$ cat src/rtl/bg_fill_engine_pkg.sv
// Shared display package: frame-buffer geometry defaults and the fill-engine
// FSM state type.
package bg_fill_engine_pkg;

  localparam int unsigned BG_WORDS  = 786432;
  localparam int unsigned BG_ADDR_W = 22;
  localparam int unsigned BG_DATA_W = 32;

  localparam logic [BG_ADDR_W-1:0] BG_BASE0 = 22'h000000;
  localparam logic [BG_ADDR_W-1:0] BG_BASE1 = 22'h100000;

  typedef enum logic [1:0] {
    ST_IDLE    = 2'd0,
    ST_FILL    = 2'd1,
    ST_DONE_HI = 2'd2,
    ST_DONE_LO = 2'd3
  } bg_state_t;

endpackage

$ cat src/rtl/bg_fill_engine_sync2.sv
// sync2: two-flop level synchronizer for cross-domain handshake signals.
// Ports:
//   clock - destination-domain clock
//   reset - synchronous active-high reset, clears both flops
//   d     - asynchronous level input
//   q     - synchronized level output
module sync2 (
  input  logic clock,
  input  logic reset,
  input  logic d,
  output logic q
);

  logic r_meta;
  logic r_sync;

  always_ff @(posedge clock) begin
    if (reset) begin
      r_meta <= 1'b0;
      r_sync <= 1'b0;
    end else begin
      r_meta <= d;
      r_sync <= r_meta;
    end
  end

  assign q = r_sync;

endmodule

$ cat src/rtl/bg_fill_engine.sv
// bg_fill_engine: fills one frame buffer with a constant colour.
// A start request (level, held until start_ack) latches fb_sel and color,
// then WORDS consecutive writes are issued over a valid/ready write port.
// Completion is signalled with a 4-phase done/done_ack handshake.
// Ports:
//   clock, reset        - rising-edge clock, synchronous active-high reset
//   start / start_ack   - fill request level / one-cycle acceptance pulse
//   done / done_ack     - completion level / asynchronous echo
//   fb_sel, color       - target buffer and fill value, sampled at acceptance
//   wr_valid, wr_ready  - write handshake
//   wr_addr, wr_data    - write word address and data
// All outputs are registered.
module bg_fill_engine
  import bg_fill_engine_pkg::*;
#(
  parameter int unsigned       WORDS  = BG_WORDS,
  parameter int unsigned       ADDR_W = BG_ADDR_W,
  parameter int unsigned       DATA_W = BG_DATA_W,
  parameter logic [ADDR_W-1:0] BASE0  = BG_BASE0,
  parameter logic [ADDR_W-1:0] BASE1  = BG_BASE1
) (
  input  logic              clock,
  input  logic              reset,
  input  logic              start,
  output logic              start_ack,
  output logic              done,
  input  logic              done_ack,
  input  logic              fb_sel,
  input  logic [DATA_W-1:0] color,
  output logic              wr_valid,
  input  logic              wr_ready,
  output logic [ADDR_W-1:0] wr_addr,
  output logic [DATA_W-1:0] wr_data
);

  localparam int unsigned CNT_W = $clog2(WORDS + 1);
  localparam logic [CNT_W-1:0] LAST = CNT_W'(WORDS - 1);

  bg_state_t r_state, w_state_nxt;

  logic              r_start_ack, w_start_ack;
  logic              r_done,      w_done;
  logic              r_wr_valid,  w_wr_valid;
  logic [ADDR_W-1:0] r_wr_addr,   w_wr_addr;
  logic [DATA_W-1:0] r_wr_data,   w_wr_data;
  logic [CNT_W-1:0]  r_count,     w_count;
  logic              r_sel,       w_sel;
  logic [DATA_W-1:0] r_color,     w_color;

  logic              w_done_ack_s;
  logic [ADDR_W-1:0] w_base;
  logic [CNT_W-1:0]  w_count_inc;
  logic              w_accept;

  sync2 u_done_ack_sync (
    .clock (clock),
    .reset (reset),
    .d     (done_ack),
    .q     (w_done_ack_s)
  );

  assign w_base      = r_sel ? BASE1 : BASE0;
  assign w_count_inc = r_count + CNT_W'(1);
  assign w_accept    = r_wr_valid & wr_ready;

  // State register
  always_ff @(posedge clock) begin
    if (reset) r_state <= ST_IDLE;
    else       r_state <= w_state_nxt;
  end

  // Next-state logic
  always_comb begin
    w_state_nxt = r_state;
    unique case (r_state)
      ST_IDLE:    if (start)                                w_state_nxt = ST_FILL;
      ST_FILL:    if (w_accept && (r_count == LAST))        w_state_nxt = ST_DONE_HI;
      ST_DONE_HI: if (w_done_ack_s)                         w_state_nxt = ST_DONE_LO;
      ST_DONE_LO: if (!w_done_ack_s)                        w_state_nxt = ST_IDLE;
      default:                                              w_state_nxt = ST_IDLE;
    endcase
  end

  // Next values of the registered outputs and datapath. The first FILL
  // cycle (wr_valid still low) only loads the first address, which keeps
  // start_ack and the first wr_valid one cycle apart.
  always_comb begin
    w_start_ack = 1'b0;
    w_done      = r_done;
    w_wr_valid  = r_wr_valid;
    w_wr_addr   = r_wr_addr;
    w_wr_data   = r_wr_data;
    w_count     = r_count;
    w_sel       = r_sel;
    w_color     = r_color;
    unique case (r_state)
      ST_IDLE: begin
        w_done     = 1'b0;
        w_wr_valid = 1'b0;
        if (start) begin
          w_start_ack = 1'b1;
          w_sel       = fb_sel;
          w_color     = color;
          w_count     = '0;
        end
      end
      ST_FILL: begin
        if (!r_wr_valid) begin
          w_wr_valid = 1'b1;
          w_wr_addr  = w_base + ADDR_W'(r_count);
          w_wr_data  = r_color;
        end else if (wr_ready) begin
          w_count = w_count_inc;
          if (r_count == LAST) begin
            w_wr_valid = 1'b0;
            w_done     = 1'b1;
          end else begin
            w_wr_addr = w_base + ADDR_W'(w_count_inc);
          end
        end
      end
      ST_DONE_HI: if (w_done_ack_s) w_done = 1'b0;
      ST_DONE_LO: w_done = 1'b0;
      default: begin
        w_done     = 1'b0;
        w_wr_valid = 1'b0;
      end
    endcase
  end

  // Output and datapath registers
  always_ff @(posedge clock) begin
    if (reset) begin
      r_start_ack <= 1'b0;
      r_done      <= 1'b0;
      r_wr_valid  <= 1'b0;
      r_wr_addr   <= '0;
      r_wr_data   <= '0;
      r_count     <= '0;
      r_sel       <= 1'b0;
      r_color     <= '0;
    end else begin
      r_start_ack <= w_start_ack;
      r_done      <= w_done;
      r_wr_valid  <= w_wr_valid;
      r_wr_addr   <= w_wr_addr;
      r_wr_data   <= w_wr_data;
      r_count     <= w_count;
      r_sel       <= w_sel;
      r_color     <= w_color;
    end
  end

  assign start_ack = r_start_ack;
  assign done      = r_done;
  assign wr_valid  = r_wr_valid;
  assign wr_addr   = r_wr_addr;
  assign wr_data   = r_wr_data;

endmodule

$ cat config.mk
export PLATFORM = ihp-sg13g2
export DESIGN_NAME = bg_fill_engine
export DESIGN_NICKNAME = d
export VERILOG_FILES = /design/src/rtl/bg_fill_engine_pkg.sv /design/src/rtl/bg_fill_engine_sync2.sv /design/src/rtl/bg_fill_engine.sv
export SDC_FILE = /design/constraint.sdc
export NUM_CORES = 1
export LEC_CHECK = 0
export ABC_AREA = 1
export BUFFER_PORTS_ARGS = -buffer_cell sg13g2_buf_4
export CAP_MARGIN = 20
export CELL_PAD_IN_SITES_DETAIL_PLACEMENT = 1
export CELL_PAD_IN_SITES_GLOBAL_PLACEMENT = 1
export CORE_ASPECT_RATIO = 0.7
export CORE_MARGIN = 20
export CORE_UTILIZATION = 40
export CTS_CLUSTER_DIAMETER = 120
export CTS_CLUSTER_SIZE = 8
export DETAILED_ROUTE_END_ITERATION = 10
export PLACE_DENSITY_LB_ADDON = 0.2
export SLEW_MARGIN = 0
export SYNTH_ARGS = -nofsm -noshare
export SYNTH_HDL_FRONTEND = slang
export SYNTH_SLANG_ARGS = --single-unit
$ cat constraint.sdc
create_clock -name clock -period 2.4 [get_ports clock]
set_input_delay 0.12 -clock clock [delete_from_list [all_inputs] [get_ports clock]]
set_output_delay 0.12 -clock clock [all_outputs]
set_load 0.02 [all_outputs]
Yosys cells after proc, flatten, opt, wreduce, memory -nomap -nowiden:

Cells that the tools add are included.

* flip-flop bits (word level): 114
* bits in latches: 0
* RAM bits: 0
* ROM bits: 0
* output and inout bits: 57
* logic and storage cells: 64
* memories kept: 0

* $add $sub $neg: 3
* multiply operators: 0
* div/mod/pow operators: 0
* magnitude comparators: 0
* equal/unequal tests: 13
* shifts and indexed selects: 0
* multiplexer cells: 23
* bitwise operators: 3
* reduce and logical (&&, ||, !) cells: 11

Operator list (number)
* $mux W22: 3
* $mux W20: 3
* $add A21 B20 Y22: 2
* $pmux W20 S2: 1
* $mux W21: 1
* $add A20 B1 Y20 const B: 1
* $eq A20 B20 Y1 const B: 1
* $ne A2 B2 Y1 const B: 8
* $reduce_and A4 Y1: 3
* $mux W1: 8
* $mux W2: 4
* $pmux W2 S4: 1
* $eq A2 B2 Y1 const B: 2
* $reduce_and A2 Y1: 2
* $reduce_or A2 Y1: 2
* $pmux W1 S3: 1
* $reduce_and A3 Y1: 1
* $eq A2 B1 Y1 const B: 1
* $logic_not A2 Y1: 1
* $ne A2 B1 Y1 const B: 1
* $not A1 Y1: 2
* $pmux W1 S2: 1
* $reduce_bool A2 Y1: 1
* $and A1 B1 Y1: 1
* $logic_and A1 B1 Y1: 1

Longest topological paths before layout:

Gate-level depths: netlist (run 1).

* depth in word-level cells: 5
* mapped depth: 16
* mapped depth without buffers: 14

Modules after synthesis:

From an unflattened synthesis (run 1), not the netlist that was laid out.

* cell total of the unflattened synthesis: 602
* area total of the unflattened synthesis: 9496.5 um^2

Modules (own cells, without submodules)
* bg_fill_engine: times used 1, cells an instance 595, area each 9355.0 um^2, seq. area each 5437.8 um^2
* sync2: times used 1, cells an instance 7, area each 141.5 um^2, seq. area each 98.0 um^2

Least setup slack after synthesis (run 1):

OpenSTA, ideal clock, no wires.

* path kind: reg-to-reg
* from: reg r_count[0]
* to: reg r_wr_addr[10] (netlist: wr_addr[10])
* data arrival time: 1797 ps
* data required time: 2276 ps
* setup slack: 479 ps
* stages on the path, launching flop included: 16
* path buffers: 3
* cell sequence: dfrbpq_1 buf_8 nand2_2 nor3_2 nand4_1 nor3_2 nand4_1 nor3_2 nand3_1 nor3_2 nand2_1 nand2_1 nand2_2 buf_4 buf_8 a21oi_1

* longest elaborated chain between the ends: 5
* elaborated cells on any way between the ends: 9
* those cells by class: add/sub (3); eq/ne (2); mux (3); reduce/logical (1)

Ends and longest elaborated chain
* from (decl): line bg_fill_engine.sv:46 `logic [CNT_W-1:0] r_count, w_count;`
* from (signal assigned): line bg_fill_engine.sv:148 `r_count <= w_count;`
* $add A20 B1 Y20: line bg_fill_engine.sv:63 `assign w_count_inc = r_count + CNT_W'(1);`
* $add A21 B20 Y22: line bg_fill_engine.sv:118 `w_wr_addr = w_base + ADDR_W'(w_count_inc);`
* $mux W22: line bg_fill_engine.sv:114 `if (r_count == LAST) begin`
* $mux W22: line bg_fill_engine.sv:112 `end else if (wr_ready) begin`
* $mux W22: line bg_fill_engine.sv:108 `if (!r_wr_valid) begin`
* to (signal assigned): line bg_fill_engine.sv:146 `r_wr_addr <= w_wr_addr;`
* to (decl): line bg_fill_engine.sv:44 `logic [ADDR_W-1:0] r_wr_addr, w_wr_addr;`

Several ways; a longest one is shown, not always the timed one. The select of a mux whose other input is x is not followed.
A chain may end at the register's enable or synchronous reset.

Final worst setup path (run 1):

* from: reg r_count[0]
* to: reg r_wr_addr[3] (netlist: wr_addr[3])

Same word-level chain as after synthesis.

==> insert_results.sql, run 1 <==
INSERT INTO impl_metrics (metric_group, metric, value, unit) VALUES
('sta', 'period_minus_slack', '2.25', 'ns'),
('clock_tree', 'clock_tree.htree_level_count', '5', ''),
('critical_path', 'critPathSlowestCell', 'dfrbpq_1', ''),
('sta', 'fmax', '0.444', 'GHz'),
('clock_tree', 'numCtsBuffers', '49', ''),
('sta', 'slew_viols_final', '0', ''),
('critical_path', 'startpoint_of_the_most_critical_setup_path', 'r_count[0]$_SDFFE_PP0P_', ''),
('synth', 'post_synth_inst_count', '599', ''),
('critical_path', 'worst_path_largest_cell_delay', '0.24', 'ns'),
('final_layout', 'layout.cells.most_common', 'a21oi_1', ''),
('power', 'clock_power_share', '34.6', '%'),
('synth', 'synth_area_leaders', 'dfrbpq_1, a21oi_1, o21ai_1', ''),
('worst_hold_path', 'holdCritPathClass', 'in -> reg', ''),
('worst_hold_path', 'hold_path.startpoint', 'color[2]', ''),
('place', 'dp_worst_setup_slack', '0.0765', 'ns'),
('critical_path', 'startpoint_type', 'flop', ''),
('run_status', 'outcome', 'complete, but fails checks', ''),
('critical_path', 'worstReg2RegStart', 'r_count[0]$_SDFFE_PP0P_', ''),
('floorplan', 'die_w', '224', 'µm'),
('floorplan', 'ioPinCount', '95', ''),
('synth', 'syn_area_per_cell', '15.8', 'µm²'),
('sta', 'setup-violations-final', '0', ''),
('final_layout', 'multi_input_area', '0.00306', 'mm²'),
('final_layout', 'seq_area', '0.00554', 'mm²'),
('floorplan', 'placement_rows', '33', ''),
('sta', 'slew_headroom', '87.6', '%'),
('power', 'power.internal', '0.00601', 'W'),
('synth', 'synth.distinct_cells', '22', ''),
('synth', 'ys.warnings.count', '1', ''),
('global_routing', 'maximum_number_of_pins_on_one_net_before_global_route_repair', '17', ''),
('detailed_routing', 'drt_pre_antenna_iters', '4', ''),
('place', 'io_buffer_count', '93', ''),
('worst_hold_path', 'hold_depth', '3', ''),
('final_layout', 'diodes', '0', ''),
('sta', 'number_of_max_fanout_violations_in_the_final_report', '1', ''),
('critical_path', 'cp.buffers_inverters', '2', ''),
('final_layout', 'layout-drive-gt1-share', '16.6', '%'),
('synth', 'post_synth_instance_area', '0.00947', 'mm²'),
('power', 'p_sw', '0.00212', 'W'),
('final_layout', 'finish.net_count', '948', ''),
('detailed_routing', 'wire_length_on_metal2', '13.5', 'mm'),
('global_routing', 'globalRoute.totalOverflow', '0', ''),
('clock_tree', 'tritoncts_clock_tree', 'built', ''),
('floorplan', 'taps', '0', ''),
('power', 'comb_power_share', '22.1', '%'),
('synth', 'part_of_the_yosys_area_used_for_sequential_elements', '58.4', '%'),
('power', 'ir_worst_vdd', '0.00741', 'V'),
('detailed_routing', 'route.detailed.vias_per_inst', '5.42', ''),
('critical_path', 'timing.reg2reg.worst_path_depth', '15', ''),
('critical_path', 'path_class', 'reg -> reg', ''),
('critical_path', 'cpMostUsedCell', 'nor3_2', ''),
('detailed_routing', 'metal4_length', '401', 'µm'),
('place', 'count_of_placed_standard_cells_including_taps', '818', ''),
('critical_path', 'r2r_endpoint', 'wr_addr[3]$_SDFFE_PP0P_', ''),
('critical_path', 'worstPathCellList', 'nand2_2 -> nor3_2 -> nand4_1 -> buf_4 -> nor3_2 -> nand4_1 -> nor3_2 -> nand3_1 -> nor3_2 -> nand2_1 -> nand2_1 -> nand2_2 -> buf_2 -> o21ai_1 -> a21oi_1', ''),
('sta', 'layout_setup_ws', '0.149', 'ns'),
('power', 'part_of_the_total_power_dissipated_in_sequential_elements', '43.4', '%'),
('global_routing', 'grt_pass1_wl', '38.0', 'mm'),
('critical_path', 'critical-path-top-delay-family', 'simple AND/OR/NAND/NOR gates', ''),
('run_status', 'violations', 'max-fanout violations', ''),
('floorplan', 'floorplan.die.height', '169', 'µm'),
('power', 'power_leakage', '573', 'nW'),
('power', 'total_power', '0.00813', 'W'),
('clock_tree', 'numClockSinks', '113', ''),
('sta', 'fin_skew', '0.0111', 'ns'),
('clock_tree', 'cts.clk_slew.worst_paths', '0.03', 'ns'),
('power', 'power.switching_fraction', '26.1', '%'),
('floorplan', 'design.core.area', '0.0229', 'mm²'),
('place', 'place.gp.congestion', '0.521', ''),
('detailed_routing', 'number_of_remaining_drc_errors', '0', ''),
('clock_tree', 'clock_latency', '0.37', 'ns');
[state kept, by name (all words and copies together) (netlist names)]
name,cells
u_done_ack_sync.r_meta,1
wr_valid,1
done,1
wr_data,32
wr_addr,21
r_color,32
start_ack,1
r_count,20
r_state,2
r_sel,1
u_done_ack_sync.q,1
[stage by stage]
step / cell area, µm² / util [%] / hold slack [ns] / setup TNS [ns]
2_1_floorplan: 10300 / - / 0.210 / 0
3_3_place_gp: 11700 / 51.1 / 0.249 / 0
3_5_place_dp: 11700 / 51.1 / 0.253 / 0
4_1_cts: 13800 / 60.4 / 0.00601 / 0
5_1_grt: 13900 / 60.7 / 0.0234 / -0.147
6_report: 13900 / 60.7 / 0.0367 / 0
[cell usage after synthesis (all sizes together)]
library cell,instances
a21oi,125
dfrbpq,113
inv,94
o21ai,88
nand2,65
buf,41
nor2,30
nor3,12
nand3,8
nor2b,6
nand2b,4
nand4,4
a22oi,2
and2,2
xnor2,2
tiehi,1
tielo,1
xor2,1
[metal layers]
metal | vias to the layer above | share of wire, % | GRT usage [%]
Metal3 | 69 | 43 | 13.6
Metal5 | - | 0.012 | 0
Metal2 | 2361 | 55 | 22.9
Metal1 | 2571 | - | -
Metal4 | 2 | 1.6 | 0.130
[how the worst max path moves through the flow]
stage | endpoint | slack [ns] | depth (start not counted)
5_1_grt | wr_addr[4]$_SDFFE_PP0P_ | -0.03 | 15
4_1_cts | wr_addr[20]$_SDFFE_PP0P_ | 0.06 | 14
2_1_floorplan | wr_addr[10]$_SDFFE_PP0P_ | 0.48 | 15
6_report | wr_addr[3]$_SDFFE_PP0P_ | 0.15 | 15
3_3_place_gp | wr_addr[12]$_SDFFE_PP0P_ | 0.29 | 14
3_5_place_dp | wr_addr[20]$_SDFFE_PP0P_ | 0.08 | 14
[cell type report]
class                           count  area share (%)
Tie cell                          114            5.96
Clock buffer                       49            10.8
Sequential cell                   113            39.9
Inverter                           94            3.68
Clock inverter                     15           0.588
Timing Repair Buffer              189            17.0
Multi-Input combinational cell    349            22.0
[power groups by stage]
| stage | registers, W | logic [W] | clock network (W) |
|---|---|---|---|
| 2_1_floorplan | 0.00366 | 0.000780 | 0 |
| 6_report | 0.00353 | 0.00179 | 0.00281 |
| 3_3_place_gp | 0.00352 | 0.00163 | 0 |
| 4_1_cts | 0.00353 | 0.00176 | 0.00280 |
| 5_1_grt | 0.00358 | 0.00198 | 0.00295 |
| 3_5_place_dp | 0.00354 | 0.00170 | 0 |
[worst min-delay path, cell delays in order]
cell and delay, ns:
buf_4 0.06, o21ai_1 0.13, a21oi_1 0.06
[repair_timing]
item / CTS / global route
hold endpoints to repair: 36 / 0
hold buffers: 34 / 0
resized for setup: 0 / 3
setup buffers: 0 / 7
setup endpoints to repair: 0 / 23
[cells by family (layout without fill, tap and decap cells)]
family	count (synthesis)	after routing	synth area share [%]
XOR/XNOR	3	3	0.460
AND/OR/NAND/NOR	131	131	11.2
other	2	114	0.153
AO/OA/AOI/OAI	215	215	20.6
flip-flops	113	113	58.4
buffers and inverters	135	347	9.12
Power figures use the tool's default switching activity.
==> run 2, diff against run 1 <==
clock period = 2.5 ns   (was 2.4 ns; I/O delays follow)
==> insert_results.sql, run 2 (same netlist as run 1, synthesis figures left out) <==
INSERT INTO impl_metrics (metric_group, metric, value, unit) VALUES
('sta', 'unrepaired_setup_endpoints_after_global_routing', 'true', ''),
('place', 'count_of_placed_standard_cells_including_taps', '816', ''),
('critical_path', 'critical_path.max_fanout', '8', ''),
('sta', 'slew_headroom', '87.6', '%'),
('sta', 'fin_skew', '0.0132', 'ns'),
('clock_tree', 'clock_path_buffers', '3', ''),
('critical_path', 'critical_path_required', '2.73', 'ns'),
('critical_path', 'timing.critical_path.arrival', '2.58', 'ns'),
('power', 'ir_worst_vdd', '0.00571', 'V'),
('final_layout', 'instances_no_fill', '917', ''),
('clock_tree', 'clock_tree.htree_level_count', '5', ''),
('place', 'dp_worst_setup_slack', '0.0869', 'ns'),
('detailed_routing', 'drt_pre_antenna_iters', '4', ''),
('global_routing', 'grtUsagemetal3', '12.9', '%'),
('critical_path', 'rrSetupSlack', '0.15', 'ns'),
('critical_path', 'path_class', 'reg -> reg', ''),
('critical_path', 'startpoint_type', 'flop', ''),
('global_routing', 'grt_pass1_wl', '36.2', 'mm'),
('detailed_routing', 'number_of_remaining_drc_errors', '0', ''),
('detailed_routing', 'drt_first_iter_violations', '156', ''),
('sta', 'final-hold-violation-count', '0', ''),
('final_layout', 'layout.cells.most_common_list', 'a21oi_1, dfrbpq_1, tiehi', ''),
('sta', 'layout_setup_ws', '0.155', 'ns'),
('place', 'place.gp.congestion', '0.520', ''),
('final_layout', 'area_delta_synth_final', '46.1', '%'),
('job', 'max_cap_violations', '0', ''),
('final_layout', 'layout-drive-gt1-share', '16.6', '%'),
('worst_hold_path', 'holdCritPathClass', 'in -> reg', ''),
('power', 'power_density', '559', 'mW/mm²'),
('detailed_routing', 'route.detailed.vias_per_inst', '5.22', ''),
('global_routing', 'globalRoute.totalOverflow', '0', ''),
('place', 'detailed_placer_s_ending_hpwl', '16.1', 'mm'),
('global_routing', 'maximum_number_of_pins_on_one_net_before_global_route_repair', '17', ''),
('sta', 'fmax', '0.426', 'GHz'),
('floorplan', 'placement_rows', '33', ''),
('clock_tree', 'clk_root_buffer_cell', 'buf_8', ''),
('floorplan', 'design.die.area', '0.0378', 'mm²'),
('place', 'place_area', '0.0117', 'mm²'),
('sta', 'number_of_max_fanout_violations_in_the_final_report', '1', ''),
('final_layout', 'finalCoreUtilization', '60.5', '%'),
('floorplan', 'floorplan.die.height', '169', 'µm'),
('sta', 'final_min_period_over_clock_period', '93.8', '%'),
('final_layout', 'diodes', '0', ''),
('critical_path', 'worstReg2RegStart', 'r_count[0]$_SDFFE_PP0P_', ''),
('clock_tree', 'cts.clk_slew.worst_paths', '0.02', 'ns'),
('clock_tree', 'clock_latency', '0.37', 'ns'),
('sta', 'slew_viols_final', '0', ''),
('clock_tree', 'tritoncts_clock_tree', 'built', ''),
('final_layout', 'post-route-cell-area', '0.0138', 'mm²'),
('detailed_routing', 'detail_route.wirelength', '22.8', 'mm'),
('global_routing', 'metal4_usage', '0', '%'),
('global_routing', 'first_global_vias', '5130', ''),
('run_status', 'outcome', 'complete, but fails checks', ''),
('detailed_routing', 'ant_nets', '0', ''),
('sta', 'period_minus_slack', '2.35', 'ns'),
('worst_hold_path', 'worst_hold_end', 'r_color[23]$_SDFFE_PP0P_', ''),
('global_routing', 'groute.layer.metal2.usage', '21.4', '%'),
('clock_tree', 'numCtsBuffers', '49', ''),
('global_routing', 'antenna_found_initial', '0', ''),
('floorplan', 'design.core.area', '0.0229', 'mm²'),
('floorplan', 'ioPinCount', '95', ''),
('floorplan', 'start_util', '41.4', '%'),
('power', 'power_leakage', '573', 'nW'),
('clock_tree', 'numClockSinks', '113', ''),
('critical_path', 'end_kind', 'flop', ''),
('sta', 'setup-violations-final', '0', ''),
('place', 'io_buffer_count', '93', ''),
('global_routing', 'grt-busiest-layer', 'Metal2', ''),
('sta', 'worst_slew_pin_slew', '0.312', 'ns'),
('critical_path', 'r2r_endpoint', 'wr_addr[6]$_SDFFE_PP0P_', ''),
('final_layout', 'layout.cells.most_common', 'a21oi_1', ''),
('worst_hold_path', 'hold_depth', '3', ''),
('final_layout', 'finish.net_count', '942', ''),
('critical_path', 'timing.reg2reg.worst_path_depth', '14', ''),
('worst_hold_path', 'hold_path.startpoint', 'color[23]', ''),
('detailed_routing', 'total_via_count_after_detailed_routing', '4784', ''),
('run_status', 'violations', 'max-fanout violations', ''),
('detailed_routing', 'drt-wirelength-per-cell', '24.8', 'µm'),
('floorplan', 'taps', '0', ''),
('floorplan', 'die_w', '224', 'µm'),
('global_routing', 'track_usage', '8.31', '%');
-- run 2: cell types whose count changed in the layout (fill, tap and decap cells not counted), sizes merged --
cell / change
buf: -6
-- run 2: power by group --
group          internal [W]  switching, W
clock network       0.00191      0.000751
logic              0.000684       0.00102
registers           0.00317      0.000210
-- run 2: layout make-up --
cell class	count	area, µm²
fill	1509	9030
sequential	113	5540
multi-input combinational	349	3060
timing repair buffer	183	2320
clock buffer	49	1500
tie	114	827
inverter	94	512
clock inverter	15	81.6
-- run 2: per-stage QoR --
step	setup TNS (ns)	total power, W	hold slack [ns]
final	0	0.00774	0.0197
after global routing	-0.0897	0.00809	0.0208
after CTS	0	0.00776	0.00835
after detailed placement	0	0.00502	0.253
after global placement	0	0.00495	0.249
after floorplan	0	0.00426	0.215
-- run 2: how the worst max path moves through the flow --
stage	endpoint	from	cells after the start	slack, ns
2_1_floorplan	wr_addr[10]$_SDFFE_PP0P_	r_count[0]$_SDFFE_PP0P_	15	0.58
3_3_place_gp	wr_addr[11]$_SDFFE_PP0P_	r_count[0]$_SDFFE_PP0P_	14	0.24
4_1_cts	wr_addr[11]$_SDFFE_PP0P_	r_count[0]$_SDFFE_PP0P_	14	0.11
3_5_place_dp	wr_addr[4]$_SDFFE_PP0P_	r_count[0]$_SDFFE_PP0P_	14	0.09
6_report	wr_addr[6]$_SDFFE_PP0P_	r_count[0]$_SDFFE_PP0P_	14	0.15
5_1_grt	wr_addr[11]$_SDFFE_PP0P_	r_count[0]$_SDFFE_PP0P_	14	-0.02
-- run 2: worst max-delay path, cell delays in order (launching register included) --
cell and delay (ns):
dfrbpq_1 0.24, nand2_2 0.09, nor3_2 0.14, nand4_1 0.20
nor3_2 0.16, nand4_1 0.23, nor3_2 0.18, nand3_1 0.18
nor3_2 0.16, nand2_1 0.08, nand2_1 0.05, nand2_2 0.14
buf_2 0.17, o21ai_1 0.12, a21oi_1 0.07
-- run 2: timing repair --
action,in CTS,in global routing
hold buffers,34,0
hold endpoints to repair,36,0
setup buffers,0,3
setup endpoints to repair,0,24
gates resized for setup,0,3
-- run 2: layer usage --
| layer | routed length, µm | vias up |
|---|---|---|
| Metal3 | 10000 | 47 |
| Metal1 | - | 2557 |
| Metal5 | 0 | - |
| Metal2 | 12600 | 2180 |
| Metal4 | 194 | 0 |
